`src/rtl/proc_seq_pkg.sv`:
```
// Shared definitions for the instruction sequencer: state encoding, opcode fields, decode helpers.
// Combinational helpers only; no latency and no flow control.
package proc_seq_pkg;

  localparam int INSTR_W = 9;
  localparam int COUNT_W = 8;
  localparam logic [2:0] OPC_MVI = 3'b001;

  typedef enum logic [2:0] {
    ST_IDLE,
    ST_FETCH,
    ST_ISSUE,
    ST_EXEC,
    ST_FAULT
  } state_t;

  // Any instruction word with bit 8 set has no defined opcode.
  function automatic logic is_illegal(input logic [INSTR_W-1:0] instr);
    return instr[INSTR_W-1];
  endfunction

  function automatic logic is_mvi(input logic [INSTR_W-1:0] instr);
    return instr[8:6] == OPC_MVI;
  endfunction

endpackage

```
`src/rtl/proc_sequencer_if.sv`:
```
// Control, ROM and processor-side signals of the sequencer.
// master = sequencer, slave = the surrounding system (ROM, processor, host control).
interface proc_sequencer_if
  import proc_seq_pkg::*;
#(
  parameter int ADDR_W = 5
);
  logic                start;
  logic                halt;
  logic [ADDR_W-1:0]   start_addr;
  logic [ADDR_W-1:0]   end_addr;
  logic [ADDR_W-1:0]   mem_addr;
  logic [INSTR_W-1:0]  mem_data;
  logic [INSTR_W-1:0]  din;
  logic                run;
  logic                proc_resetn;
  logic                done;
  logic                busy;
  logic                fault;
  logic [ADDR_W-1:0]   pc;
  logic [COUNT_W-1:0]  instr_count;

  modport master (
    input  start, halt, start_addr, end_addr, mem_data, done,
    output mem_addr, din, run, proc_resetn, busy, fault, pc, instr_count
  );

  modport slave (
    output start, halt, start_addr, end_addr, mem_data, done,
    input  mem_addr, din, run, proc_resetn, busy, fault, pc, instr_count
  );

endinterface

```
`src/rtl/proc_seq_wdog.sv`:
```
// Execution watchdog: counts enabled cycles; o_limit flags the LIMIT-th cycle in progress.
// Flag is combinational from the count (same-cycle); counter saturates, no backpressure.
module proc_seq_wdog #(
  parameter int LIMIT = 3
) (
  input  logic i_clk,
  input  logic i_rst_n,
  input  logic i_clr,
  input  logic i_en,
  output logic o_limit
);

  localparam int CNT_W = $clog2(LIMIT + 1);

  logic [CNT_W-1:0] r_cnt;
  logic             w_sat;

  assign w_sat   = (r_cnt >= CNT_W'(LIMIT));
  // Counts completed cycles, so the current cycle is number r_cnt+1.
  assign o_limit = (r_cnt >= CNT_W'(LIMIT - 1));

  always_ff @(posedge i_clk or negedge i_rst_n) begin
    if (!i_rst_n) begin
      r_cnt <= '0;
    end else if (i_clr) begin
      r_cnt <= '0;
    end else if (i_en && !w_sat) begin
      r_cnt <= r_cnt + 1'b1;
    end
  end

endmodule

```
`src/rtl/proc_sequencer.sv`:
```
// Fetches instructions from a 1-cycle synchronous ROM and issues them to the processor.
// Latency FETCH+ISSUE+EXEC per instruction; EXEC stalls on Done, bounded by the watchdog.
module proc_sequencer
  import proc_seq_pkg::*;
#(
  parameter int ADDR_W     = 5,
  parameter int WDOG_LIMIT = 3
) (
  input  logic             i_clk,
  input  logic             i_rst_n,
  proc_sequencer_if.master io_seq
);

  state_t               r_state;
  state_t               w_next;
  logic [ADDR_W-1:0]    r_pc;
  logic [COUNT_W-1:0]   r_count;
  logic                 r_halt_pend;
  logic [INSTR_W-1:0]   r_ireg;

  logic [ADDR_W-1:0]    w_mem_addr;
  logic [INSTR_W-1:0]   w_din;
  logic                 w_run;
  logic                 w_proc_resetn;
  logic                 w_busy;
  logic                 w_wd_clr;
  logic                 w_wd_en;
  logic                 w_wd_limit;
  logic [ADDR_W-1:0]    w_pc_p1;
  logic [ADDR_W-1:0]    w_pc_next;

  assign w_busy    = (r_state == ST_FETCH) || (r_state == ST_ISSUE) || (r_state == ST_EXEC);
  assign w_pc_p1   = r_pc + ADDR_W'(1);
  // mvi carries its immediate in the following word, so it steps over it.
  assign w_pc_next = is_mvi(r_ireg) ? (r_pc + ADDR_W'(2)) : w_pc_p1;

  proc_seq_wdog #(
    .LIMIT (WDOG_LIMIT)
  ) u_wdog (
    .i_clk   (i_clk),
    .i_rst_n (i_rst_n),
    .i_clr   (w_wd_clr),
    .i_en    (w_wd_en),
    .o_limit (w_wd_limit)
  );

  always_comb begin
    w_next        = r_state;
    w_mem_addr    = r_pc;
    w_din         = '0;
    w_run         = 1'b0;
    w_proc_resetn = 1'b0;
    w_wd_clr      = 1'b0;
    w_wd_en       = 1'b0;
    unique case (r_state)
      ST_IDLE: begin
        if (io_seq.start) w_next = ST_FETCH;
      end
      ST_FETCH: begin
        w_next = ST_ISSUE;
      end
      ST_ISSUE: begin
        if (is_illegal(io_seq.mem_data)) begin
          w_next = ST_FAULT;
        end else begin
          w_din         = io_seq.mem_data;
          w_run         = 1'b1;
          w_proc_resetn = 1'b1;
          w_mem_addr    = w_pc_p1;
          w_wd_clr      = 1'b1;
          w_next        = ST_EXEC;
        end
      end
      ST_EXEC: begin
        w_run         = 1'b1;
        w_proc_resetn = 1'b1;
        // Hold the prefetch address so the ROM keeps presenting the immediate.
        w_mem_addr    = w_pc_p1;
        w_wd_en       = 1'b1;
        w_din         = is_mvi(r_ireg) ? io_seq.mem_data : r_ireg;
        if (io_seq.done) begin
          if (r_halt_pend || io_seq.halt || (w_pc_next == io_seq.end_addr)) begin
            w_next = ST_IDLE;
          end else begin
            w_next = ST_FETCH;
          end
        end else if (w_wd_limit) begin
          w_next = ST_FAULT;
        end
      end
      ST_FAULT: begin
        if (io_seq.start) w_next = ST_IDLE;
      end
      default: begin
        w_next = ST_IDLE;
      end
    endcase
  end

  always_ff @(posedge i_clk or negedge i_rst_n) begin
    if (!i_rst_n) begin
      r_state     <= ST_IDLE;
      r_pc        <= '0;
      r_count     <= '0;
      r_halt_pend <= 1'b0;
      r_ireg      <= '0;
    end else begin
      r_state <= w_next;
      if (w_busy && io_seq.halt) r_halt_pend <= 1'b1;
      unique case (r_state)
        ST_IDLE: begin
          if (io_seq.start) begin
            r_pc        <= io_seq.start_addr;
            r_count     <= '0;
            r_halt_pend <= 1'b0;
          end
        end
        ST_ISSUE: begin
          if (!is_illegal(io_seq.mem_data)) r_ireg <= io_seq.mem_data;
        end
        ST_EXEC: begin
          if (io_seq.done) begin
            r_pc    <= w_pc_next;
            r_count <= r_count + 1'b1;
          end
        end
        default: begin
        end
      endcase
    end
  end

  assign io_seq.mem_addr    = w_mem_addr;
  assign io_seq.din         = w_din;
  assign io_seq.run         = w_run;
  assign io_seq.proc_resetn = w_proc_resetn;
  assign io_seq.busy        = w_busy;
  assign io_seq.fault       = (r_state == ST_FAULT);
  assign io_seq.pc          = r_pc;
  assign io_seq.instr_count = r_count;

endmodule

```
`src/flat_wrapper.sv`:
```
// flat-port wrapper written by rule: the top's interface ports become plain ports
module proc_sequencer_flat import proc_seq_pkg::*;
#(
  parameter int ADDR_W     = 5,
  parameter int WDOG_LIMIT = 3
)
  (i_clk, i_rst_n, io_seq_start, io_seq_halt, io_seq_start_addr, io_seq_end_addr, io_seq_mem_data, io_seq_done, io_seq_mem_addr, io_seq_din, io_seq_run, io_seq_proc_resetn, io_seq_busy, io_seq_fault, io_seq_pc, io_seq_instr_count);
  proc_sequencer_if #(.ADDR_W(ADDR_W)) io_seq_i ();
  input  logic i_clk;
  input  logic i_rst_n;
  input wire logic [$bits(io_seq_i.start)-1:0] io_seq_start;
  input wire logic [$bits(io_seq_i.halt)-1:0] io_seq_halt;
  input wire logic [$bits(io_seq_i.start_addr)-1:0] io_seq_start_addr;
  input wire logic [$bits(io_seq_i.end_addr)-1:0] io_seq_end_addr;
  input wire logic [$bits(io_seq_i.mem_data)-1:0] io_seq_mem_data;
  input wire logic [$bits(io_seq_i.done)-1:0] io_seq_done;
  output wire logic [$bits(io_seq_i.mem_addr)-1:0] io_seq_mem_addr;
  output wire logic [$bits(io_seq_i.din)-1:0] io_seq_din;
  output wire logic [$bits(io_seq_i.run)-1:0] io_seq_run;
  output wire logic [$bits(io_seq_i.proc_resetn)-1:0] io_seq_proc_resetn;
  output wire logic [$bits(io_seq_i.busy)-1:0] io_seq_busy;
  output wire logic [$bits(io_seq_i.fault)-1:0] io_seq_fault;
  output wire logic [$bits(io_seq_i.pc)-1:0] io_seq_pc;
  output wire logic [$bits(io_seq_i.instr_count)-1:0] io_seq_instr_count;
  assign io_seq_i.start = io_seq_start;
  assign io_seq_i.halt = io_seq_halt;
  assign io_seq_i.start_addr = io_seq_start_addr;
  assign io_seq_i.end_addr = io_seq_end_addr;
  assign io_seq_i.mem_data = io_seq_mem_data;
  assign io_seq_i.done = io_seq_done;
  assign io_seq_mem_addr = io_seq_i.mem_addr;
  assign io_seq_din = io_seq_i.din;
  assign io_seq_run = io_seq_i.run;
  assign io_seq_proc_resetn = io_seq_i.proc_resetn;
  assign io_seq_busy = io_seq_i.busy;
  assign io_seq_fault = io_seq_i.fault;
  assign io_seq_pc = io_seq_i.pc;
  assign io_seq_instr_count = io_seq_i.instr_count;
  proc_sequencer #(.ADDR_W(ADDR_W), .WDOG_LIMIT(WDOG_LIMIT)) u_core (.i_clk(i_clk), .i_rst_n(i_rst_n), .io_seq(io_seq_i));
endmodule
```
`config.mk`:
```
export PLATFORM = ihp-sg13g2
export DESIGN_NAME = proc_sequencer_flat
export DESIGN_NICKNAME = d
export VERILOG_FILES = /design/src/rtl/proc_seq_pkg.sv /design/src/rtl/proc_sequencer_if.sv /design/src/rtl/proc_seq_wdog.sv /design/src/rtl/proc_sequencer.sv /design/src/flat_wrapper.sv
export SDC_FILE = /design/constraint.sdc
export NUM_CORES = 1
export LEC_CHECK = 0
export BUFFER_PORTS_ARGS = -buffer_cell sg13g2_buf_2
export CORE_ASPECT_RATIO = 1.4
export CORE_MARGIN = 25
export CORE_UTILIZATION = 52
export CTS_BUF_LIST = sg13g2_buf_8
export DETAILED_ROUTE_END_ITERATION = 10
export PLACE_DENSITY = 0.79
export RECOVER_POWER = 25
export SLEW_MARGIN = 0
export SYNTH_ARGS = -nofsm -noshare
export SYNTH_HDL_FRONTEND = slang
export SYNTH_HIERARCHICAL = 1
export SYNTH_SLANG_ARGS = --single-unit
```
`constraint.sdc`:
```
create_clock -name i_clk -period 1.6 [get_ports i_clk]
set_input_delay 0.24 -clock i_clk [delete_from_list [all_inputs] [get_ports i_clk]]
set_output_delay 0.24 -clock i_clk [all_outputs]
set_load 0.01 [all_outputs]
```
# After elaboration in Yosys (flattened, before gate mapping)
# Cells that the tools add are included.
# W data, S select, Z words.
[totals]
register_bits = 27
mem_bits_ro = 0
latchBits = 0
n_memories = 0
output_inout_bits = 31
in_bits = 24
mem_bits_rw = 0
[classes]
bitwise = 1
n_eq_ne = 10
n_mul = 0
div_mod_pow = 0
shifts = 0
add_sub_neg = 4
mux = 28
magnitude_cmp = 2
n_reduce_logical = 13
[op_table]
columns = ["operator", "count"]
rows = [
  ["$mux W8", 3],
  ["$mux W5", 4],
  ["$pmux W5 S2", 2],
  ["$pmux W9 S2", 1],
  ["$pmux W8 S2", 1],
  ["$mux W3", 5],
  ["$pmux W3 S5", 1],
  ["$mux W9", 1],
  ["$add A8 B1 Y8 const B", 1],
  ["$mux W1", 7],
  ["$eq A3 B2 Y1 const B", 2],
  ["$ne A2 B2 Y1 const B", 3],
  ["$reduce_and A3 Y1", 2],
  ["$add A5 B1 Y5 const B", 1],
  ["$add A5 B2 Y5 const B", 1],
  ["$eq A5 B5 Y1", 1],
  ["$ge A2 B2 Y1 const B", 2],
  ["$logic_or A1 B1 Y1", 4],
  ["$mux W2", 2],
  ["$reduce_bool A2 Y1", 2],
  ["$eq A3 B1 Y1 const B", 1],
  ["$eq A3 B3 Y1 const B", 1],
  ["$logic_not A3 Y1", 1],
  ["$ne A3 B3 Y1 const B", 1],
  ["other kinds (7)", 8],
]

# Logic depth before layout (Yosys ltp)
# Gate-level depths: netlist (run 1).
[depth]
ltp_word = 7
depth_mapped = 7
ltp_nobuf = 5

# Hierarchy
# Netlist (run 1), hierarchy kept.
[by_module_without_submodules]
columns = ["module", "seq_area_each_um2", "n_inst", "area_each_um2", "cells_per_inst"]
rows = [
  ["proc_sequencer", 1224.7, 1, 2864.4, 189],
  ["proc_seq_wdog", 98.0, 1, 154.2, 8],
]

# Worst setup path after synthesis (run 1)
# No wires, ideal clock.
[synth_timing]
kind = "register to output"
startpoint = "register u_core.r_state[1]"
endpoint = "output port io_seq_din[0]"
stages_incl_launch_ff = 6
arrival_ps = 910
required_time_ps = 1360
setup_slack_ps = 450
path_cell_list = "dfrbpq_1 nor2b_2 nand2_1 o21ai_1 a22oi_1 inv_1"
[synth_via]
elab_chain_cells = 2
elab_cells_between_ends = 3
[synth_rtl]
columns = ["element", "line_no", "rtl"]
rows = [
  ["start, declared", "proc_sequencer.sv:14", "state_t r_state;"],
  ["start signal, assigned", "proc_sequencer.sv:108", "r_state <= w_next;"],
  ["$eq A3 B2 Y1", "proc_sequencer.sv:55", "unique case (r_state)"],
  ["$pmux W9 S2 (*)", "proc_sequencer.sv:55", ""],
  ["end, declared", "flat_wrapper.sv:18", "output wire logic [$bits(io_seq_i.din)-1:0] io_seq_din;"],
]
# Every way passes the cells marked *; elsewhere a longest branch is shown, timed or not.

# Worst setup path after layout (run 1)
[layout_timing]
startpoint = "register u_core.r_state[1]"
endpoint = "output port io_seq_din[3]"
# The elaborated chain is that of the path after synthesis.

==> results of run 1 <==
## worst max-delay path: stages, from the launching register on
cell and delay, ns:
dfrbpq_1 0.26, nor2b_2 0.18, nand2_1 0.17, o21ai_1 0.13, buf_2 0.13, a22oi_1 0.09
inv_1 0.05, buf_2 0.08
## sequential cells by signal, summed over array words and instances (netlist names)
name	cells
u_core/r_halt_pend	1
u_core/io_seq.pc	5
u_core/u_wdog/r_cnt	2
u_core/r_ireg	8
u_core/r_state	3
u_core/io_seq.instr_count	8
## metal layers
layer | track usage [%] | vias up | wire [um] | part of all wire, %
Metal3 | 8.052 | 28 | 2475 | 39
Metal1 | - | 822 | - | -
Metal4 | 0 | 0 | 128 | 2.0
Metal2 | 15.53 | 652 | 3787 | 59
Metal5 | 0 | - | 0 | 0
## what timing repair did
item,in CTS,in global routing
resized for setup,0,2
setup buffers,0,1
endpoints found under the setup margin,0,7
## final cells by class
type / instances / area (um2)
clock buffers: 5 / 117.9
fillers: 317 / 1914
flip-flops and latches: 27 / 1323
repair buffers: 65 / 571.5
clock inverters: 1 / 5.443
inverters: 20 / 108.9
multi-input cells: 144 / 1510
## logic make-up after synthesis
| group | synth area share [%] |
|---|---|
| compound gates | 12.79 |
| xor+xnor | 7.694 |
| buf+inv | 6.672 |
| flops | 43.82 |
| mux | 5.410 |
| simple gates | 23.62 |
## worst paths after layout
check / from / to / slack (ns) / cells past startpoint
worst max-delay path: u_core/r_state[1] / io_seq_din[3] / 0.12 / 7
worst min-delay path: io_seq_start_addr[4] / u_core/io_seq.pc[4] / 0.27 / 3
worst max register to register: u_core/r_state[0] / u_core/io_seq.instr_count[7] / 0.35 / 6
worst min register to register: u_core/r_halt_pend / u_core/r_halt_pend / 0.29 / 2
max in group asynchronous: i_rst_n / u_core/r_ireg[3] / 0.88 / 2
min in group asynchronous: i_rst_n / u_core/io_seq.pc[3] / 0.43 / 1
## power by group through the flow
stage          sequential [uW]  clock [uW]  combinational (uW)
2_1_floorplan             1420           0                 692
3_5_place_dp              1450           0                1010
6_report                  1440         385                1020
3_3_place_gp              1440           0                 998
4_1_cts                   1440         396                1020
5_1_grt                   1470         420                1130
## cell usage after synthesis, drive strengths merged
| library cell | count | area share (%) |
|---|---|---|
| or2 | 2 | 0.60 |
| and2 | 3 | 0.90 |
| a22oi | 13 | 4.7 |
| xnor2 | 14 | 6.7 |
| o21ai | 13 | 3.9 |
| nor4 | 7 | 3.2 |
| or3 | 1 | 0.42 |
| nand4 | 1 | 0.36 |
| a21o | 1 | 0.42 |
| nand3b | 1 | 0.42 |
| inv | 20 | 3.6 |
| xor2 | 2 | 0.96 |
| nand2 | 18 | 4.3 |
| nor3 | 4 | 1.2 |
| a221oi | 1 | 0.48 |
| nand2b | 5 | 1.5 |
| dfrbpq | 27 | 44 |
| buf | 6 | 3.1 |
| and3 | 3 | 1.3 |
| nor2b | 7 | 2.2 |
| mux2 | 9 | 5.4 |
| a21oi | 11 | 3.3 |
| nor2 | 23 | 5.6 |
| nand3 | 5 | 1.5 |
## per-stage QoR
step,setup slack (ns),hold WS (ns),utilization [%]
after floorplan,0.4496,0.2632,-
after global placement,0.2196,0.2763,62.90
after detailed placement,0.1738,0.2803,62.90
after CTS,0.004364,0.2673,65.12
after global routing,0.01574,0.2817,65.51
final,0.1185,0.2712,65.51
==> results.cfg, run 1 <==
[layout]
nNetsFinal = 287
area_growth_pct = 20.43
n_antenna_cell = 0
drive_gt1_share_pct = 25.19
layout_commonest_cell = buf_2
final_area_um2 = 3636
final_cell_mix = buf_2, dfrbpq_1, inv_1, nor2_1, nand2_1
layoutNonFillerInstCount = 262

[critical_path]
path_class = flip-flop to output pin
cp.arrival_ns = 1.24
worst-path-max-fanout = 8
start_kind = flip-flop
worstPathRequired_ns = 1.36
setup.worst_path.end_class = output pin

[pwr]
power.switching_uw = 863.0
p_int_uw = 1976
p_comb_share_pct = 35.8
ir_worst_vdd_mv = 10.04
finalPower_uw = 2840
seqPwrFrac_pct = 50.6
p_per_area_nw_per_um2 = 780.9
pwr-share-clk_pct = 13.6
sw_frac_of_total_pct = 30.39
leakage_uw = 0.1344

[timing]
hold_violations = 0
setup_viol_count_final = 0
drv_fanout = 0
rsz0062_at_grt = no
skew_ns = 0.003104
period_share_pct = 92.59
max_freq_mhz = 675.0
worst_pin_slew_ns = 0.2789
min_period_ns = 1.481
slew_headroom_pct = 88.88
report.final.slew_viol_count = 0
tns_ns = 0

[clocking]
cts_made_buffers = 5
cts_sinks = 27
cts_tree = built
root_buffer = buf_8
cts_max_path_buffers = 2
clock_latency_ns = 0.14
clkSlewWorstSetupHoldPaths_ns = 0.03
hold_buffers = 0
cts_max_level = 2

[die]
top_level_ports = 55
rows = 23
dieArea_um2 = 16030
die_h_um = 140.2
start_util_pct = 54.40
fp.coreArea_um2 = 5550
fp.dieW_um = 114.4
taps = 0

[placed_design]
dpl-instance-area_um2 = 3491
port_buffers = 54
gp_congestion = 0.4952
dp_cells = 255
dp_hpwl_um = 5281

[route]
viasPerCell = 5.733
post_drt_wl_per_cell_um = 24.39
vias = 1502
routed_wl_um = 6391
ant_nets = 0
drt_iter0_drc = 91
drc = 0
first_pass_iters = 4

[global_route]
grt_max_degree = 9
grt_pass1_vias = 1534
antenna_found_initial = 0
grt_pass1_wl_um = 9856
gr-total-overflow = 0
grt_use_total_pct = 5.704

[logic_synthesis]
yosysSeqAreaShare_pct = 43.82
ys_seq_elements = 27
syn_nets = 221
avgSynthCellArea_um2 = 15.33
synth_warnings = 5
synth_cells = 197
yosysUniqueCellTypes = 30
syn_area_um2 = 3019

[run_status]
outcome = finished, final reports clean

[job]
cap_violations = 0

[hold_path]
hold_class = primary input to flip-flop
Power figures use the tool's default switching activity.
==> run 2, diff against run 1 <==
--- a/config.mk
+++ b/config.mk
@@ -11,7 +11,7 @@
 export CORE_UTILIZATION = 52
 export CTS_BUF_LIST = sg13g2_buf_8
 export DETAILED_ROUTE_END_ITERATION = 10
-export PLACE_DENSITY = 0.79
+export PLACE_DENSITY = 0.89
 export RECOVER_POWER = 25
 export SLEW_MARGIN = 0
 export SYNTH_ARGS = -nofsm -noshare
==> run 2 against run 1 <==
Setup slack improved by 0.028 ns. Power rose by 0.36%. Core utilization decreased by 0.36 points. Critical path depth is 2 lower. Sequential share of layout area is 0.20 points higher. Register-to-register slack got worse by 0.05 ns. Count of clock-buffer cells in the layout did not move. Die area unchanged. Largest cell class unchanged.
==> results.cfg, run 2 (synthesis results as in run 1) <==
[timing]
worst_hold_slack_ns = 0.2787
tns_ns = 0
report.final.slew_viol_count = 0
hold_violations = 0
fin_ws_ns = 0.1460
skew_ns = 0.003738
rsz0062_at_grt = no
min_period_ns = 1.454
worst_pin_slew_ns = 0.3192
max_freq_mhz = 687.8
slew_headroom_pct = 87.27
drv_fanout = 0
setup_viol_count_final = 0
period_share_pct = 90.87

[route]
metal4WireLength_um = 106
ant_nets = 0
post_drt_wl_per_cell_um = 24.46
vias = 1556
drt_iter0_drc = 141
routed_wl_um = 6384
wl_metal2_um = 3892
first_pass_iters = 4
wl_metal3_um = 2386
drc = 0
maxUsedRoutingLayer = Metal4
viasPerCell = 5.962

[die]
rows = 23
dieArea_um2 = 16030
fp.coreArea_um2 = 5550
fp.dieW_um = 114.4
die_h_um = 140.2
top_level_ports = 55
taps = 0
start_util_pct = 54.40

[critical_path]
start_kind = flip-flop
worstPathRequired_ns = 1.36
setup.worst_path.end_class = output pin
crit_family = simple AND/OR/NAND/NOR gates
path_class = flip-flop to output pin
worst-path-max-fanout = 7
worst-path-buf-inv = 2
max_stage_delay_ns = 0.32
critPathSlowestCell = nor4_1
worstPathCellList = inv_1 -> nor4_1 -> nand3_1 -> xnor2_1 -> buf_2
cp.arrival_ns = 1.21

[clocking]
cts_max_level = 2
clock_latency_ns = 0.15
root_buffer = buf_8
clkSlewWorstSetupHoldPaths_ns = 0.03
cts_made_buffers = 5
cts_sinks = 27
cts_tree = built
cts_max_path_buffers = 2

[layout]
n_antenna_cell = 0
layout_commonest_cell = buf_2
area_growth_pct = 19.77
final_cell_mix = buf_2, dfrbpq_1, inv_1, nor2_1, nand2_1
post-route-util_pct = 65.15
fillCellCount = 294
drive_gt1_share_pct = 24.52
nNetsFinal = 286
final_area_um2 = 3616

[job]
cap_violations = 0

[global_route]
gr-total-overflow = 0
antenna_found_initial = 0
grt_pass1_vias = 1549
grt_use_total_pct = 5.711
grt_pass1_wl_um = 9957
grt_max_degree = 9

[placed_design]
dpl-instance-area_um2 = 3482
dp_hpwl_um = 5253
port_buffers = 54
pre_cts_slack_ns = 0.2316
gp_congestion = 0.4954

[pwr]
leakage_uw = 0.1392
ir_worst_vdd_mv = 9.129
p_per_area_nw_per_um2 = 788.1

[run_status]
outcome = finished, final reports clean

[hold_path]
hold_class = primary input to flip-flop
run 2: changes by cell type in the layout (fill, tap and decap cells not counted):
cell    delta
buf_2      -1
nor4_1     +1
nor4_2     -1
run 2: routing by layer:
layer	up-vias	GRT usage, %
Metal1	814	-
Metal2	713	16.43
Metal3	29	7.358
Metal4	0	0
Metal5	-	0
run 2: worst min-delay path, stage by stage:
cell     delay, ns
buf_2         0.06
nand2_1       0.05
o21ai_1       0.04
run 2: path summary, 6_finish.rpt:
| path | slack, ns | end | cells after the start | startpoint |
|---|---|---|---|---|
| setup / recovery | 0.15 | io_seq_mem_addr[4] | 5 | u_core/io_seq.pc[0] |
| hold / removal | 0.28 | u_core/r_ireg[6] | 3 | io_seq_mem_data[6] |
| setup reg to reg | 0.30 | u_core/r_state[0] | 5 | u_core/r_ireg[7] |
| hold reg to reg | 0.30 | u_core/r_halt_pend | 2 | u_core/r_halt_pend |
| max in group asynchronous | 0.88 | u_core/r_ireg[2] | 2 | i_rst_n |
| min in group asynchronous | 0.43 | u_core/io_seq.pc[3] | 1 | i_rst_n |
run 2: what timing repair did:
item / CTS / global route
hold buffers: 0 / 0
endpoints found under the hold margin: 0 / 0
setup buffers: 0 / 1
endpoints found under the setup margin: 0 / 6
gates resized for setup: 0 / 1
run 2: cell type report:
cell class              count  area [um2]  share of cell area [%]
clock buffers               5       117.9                   3.261
multi-input cells         144        1499                   41.44
flip-flops and latches     27        1323                   36.58
inverters                  20       108.9                   3.011
repair buffers             64       562.5                   15.55
clock inverters             1       5.443                  0.1505
run 2: power by group:
group / internal, uW / switching (uW)
clock: 233 / 160
combinational: 470 / 544
sequential: 1270 / 174
total: 1970 / 878
run 2: through the flow:
step / power, uW / instances
6_report: 2850 / 261
5_1_grt: 3019 / 261
4_1_cts: 2852 / 260
3_5_place_dp: 2459 / 254
3_3_place_gp: 2435 / 254
2_1_floorplan: 2110 / 197
==> run 3, diff against run 2 <==
--- a/config.mk
+++ b/config.mk
@@ -6,11 +6,11 @@
 export NUM_CORES = 1
 export LEC_CHECK = 0
 export BUFFER_PORTS_ARGS = -buffer_cell sg13g2_buf_2
-export CORE_ASPECT_RATIO = 1.4
 export CORE_MARGIN = 25
 export CORE_UTILIZATION = 52
 export CTS_BUF_LIST = sg13g2_buf_8
 export DETAILED_ROUTE_END_ITERATION = 10
+export HOLD_SLACK_MARGIN = 0.06
 export PLACE_DENSITY = 0.89
 export RECOVER_POWER = 25
 export SLEW_MARGIN = 0
@@ -18,3 +18,4 @@
 export SYNTH_HDL_FRONTEND = slang
 export SYNTH_HIERARCHICAL = 1
 export SYNTH_SLANG_ARGS = --single-unit
+export TNS_END_PERCENT = 20
==> run 3 against run 2 <==
Hold slack better by 0.0038 ns. Power increased by 0.72%. Cell count grew 0.38%. Combinational power rose by 5%. Die area fell by 0.68%. Core utilization up 2.0 points. Non-clock buffer count grew 1. Clock skew is 0.0019 ns lower. Clock power fell by 2%. Via count up 2.8%.
==> results.cfg, run 3 (synthesis results as in run 1) <==
[run_status]
outcome = finished, final reports clean

[clocking]
clkSlewWorstSetupHoldPaths_ns = 0.03
hold_buffers = 0
cts_max_path_buffers = 2
cts_made_buffers = 5
clock_latency_ns = 0.14
cts_sinks = 27
cts_max_level = 2
cts_tree = built
root_buffer = buf_8

[pwr]
seqPwrFrac_pct = 49.8
p_comb_share_pct = 36.8
power.switching_uw = 892.9
sw_frac_of_total_pct = 31.11
p_int_uw = 1977
ir_worst_vdd_mv = 9.797
p_per_area_nw_per_um2 = 789.4
pwr-share-clk_pct = 13.4
leakage_uw = 0.1332

[global_route]
gr-total-overflow = 0
grt_pass1_vias = 1570
antenna_found_initial = 0
grt_max_degree = 9
grt_use_total_pct = 5.776
grt_pass1_wl_um = 10250

[timing]
hold_violations = 0
max_freq_mhz = 676.9
fin_ws_ns = 0.1226
tns_ns = 0
min_period_ns = 1.477
period_share_pct = 92.34
drv_fanout = 0
report.final.slew_viol_count = 0
slew_headroom_pct = 89.41
rsz0062_at_grt = no
setup_viol_count_final = 0
skew_ns = 0.001875
worst_pin_slew_ns = 0.2654

[layout]
layout_commonest_cell = buf_2
n_antenna_cell = 0
layoutNonFillerInstCount = 262
nNetsFinal = 287
post-route-util_pct = 67.18
final_cell_mix = buf_2, dfrbpq_1, inv_1, nor2_1, nand2_1
drive_gt1_share_pct = 25.19
area_growth_pct = 20.43

[critical_path]
max_stage_delay_ns = 0.26
rr_endpoint = u_core/io_seq.instr_count[7]
path_class = flip-flop to output pin
crit_top_cell = buf_2
rr_worst_depth = 6
endpoint = io_seq_din[4]
cp-startpoint = u_core/r_state[1]
reg2reg_slack_ns = 0.34
start_kind = flip-flop
worstPathRequired_ns = 1.36
worst-path-max-fanout = 8
setup.worst_path.end_class = output pin
critPathSlowestCell = dfrbpq_1
cp.arrival_ns = 1.24
worstPathCellList = nor2b_2 -> nand2_1 -> o21ai_1 -> buf_2 -> a22oi_1 -> inv_1 -> buf_2
reg2reg_from = u_core/r_state[0]

[die]
top_level_ports = 55
dieArea_um2 = 15930
fp.dieW_um = 126.2
taps = 0
rows = 19
die_h_um = 126.2
fp.coreArea_um2 = 5412
start_util_pct = 55.78

[route]
ant_nets = 0
vias = 1599
post_drt_wl_per_cell_um = 25.99
routed_wl_um = 6810
drc = 0
first_pass_iters = 4
drt_iter0_drc = 88
viasPerCell = 6.103

[hold_path]
hold_class = primary input to flip-flop
min-delay-start = io_seq_start_addr[4]

[job]
cap_violations = 0

[placed_design]
dp_cells = 255
gp_congestion = 0.5106
dp_hpwl_um = 5587
port_buffers = 54
pre_cts_slack_ns = 0.1955
-- run 3: power groups by stage --
stage	Combinational [uW]	Clock, uW	Sequential (uW)
floorplan	692	0	1420
global placement	1010	0	1420
detailed placement	1040	0	1440
CTS	1050	392	1430
global route	1160	418	1460
finish	1060	385	1430
-- run 3: layout make-up --
cell class,count,area [um2]
Inverter,20,108.9
Clock buffer,5,117.9
Fill cell,269,1776
Multi-Input combinational cell,144,1510
Clock inverter,1,5.443
Sequential cell,27,1323
Timing Repair Buffer,65,571.5
-- run 3: per-stage QoR --
step	cell area [um2]	total power, uW	hold WS, ns
3_5_place_dp	3491	2476	0.2806
3_3_place_gp	3491	2435	0.2774
2_1_floorplan	3019	2110	0.2632
5_1_grt	3636	3035	0.2888
6_report	3636	2870	0.2826
4_1_cts	3614	2872	0.2750
-- run 3: how the worst min path moves through the flow --
| stage | to | slack [ns] | depth (start not counted) |
|---|---|---|---|
| 4_1_cts | u_core/io_seq.pc[4] | 0.27 | 3 |
| 5_1_grt | u_core/io_seq.pc[4] | 0.29 | 3 |
| 3_3_place_gp | u_core/r_halt_pend | 0.28 | 2 |
| 2_1_floorplan | u_core/r_halt_pend | 0.26 | 2 |
| 6_report | u_core/io_seq.pc[4] | 0.28 | 3 |
| 3_5_place_dp | u_core/r_halt_pend | 0.28 | 2 |
-- run 3: metal layers --
metal | vias to the layer above | wire (um) | global-route usage [%] | share of wire (%)
Metal1 | 821 | - | - | -
Metal2 | 698 | 3762 | 15.85 | 55
Metal4 | 4 | 410 | 0.3222 | 6.0
Metal5 | - | 12 | 0 | 0.18
Metal3 | 76 | 2625 | 7.929 | 39
-- run 3: repair_timing --
item                                    in CTS  in global routing
endpoints found under the setup margin       0                  8
resized for setup                            0                  2
setup buffers                                0                  1
-- run 3: critical path: cells and delay by family, from the launching register on --
kind / cells / cell delay (ns)
AO/OA/AOI/OAI: 2 / 0.22
buffers and inverters: 3 / 0.26
flip-flops: 1 / 0.26
AND/OR/NAND/NOR: 2 / 0.34
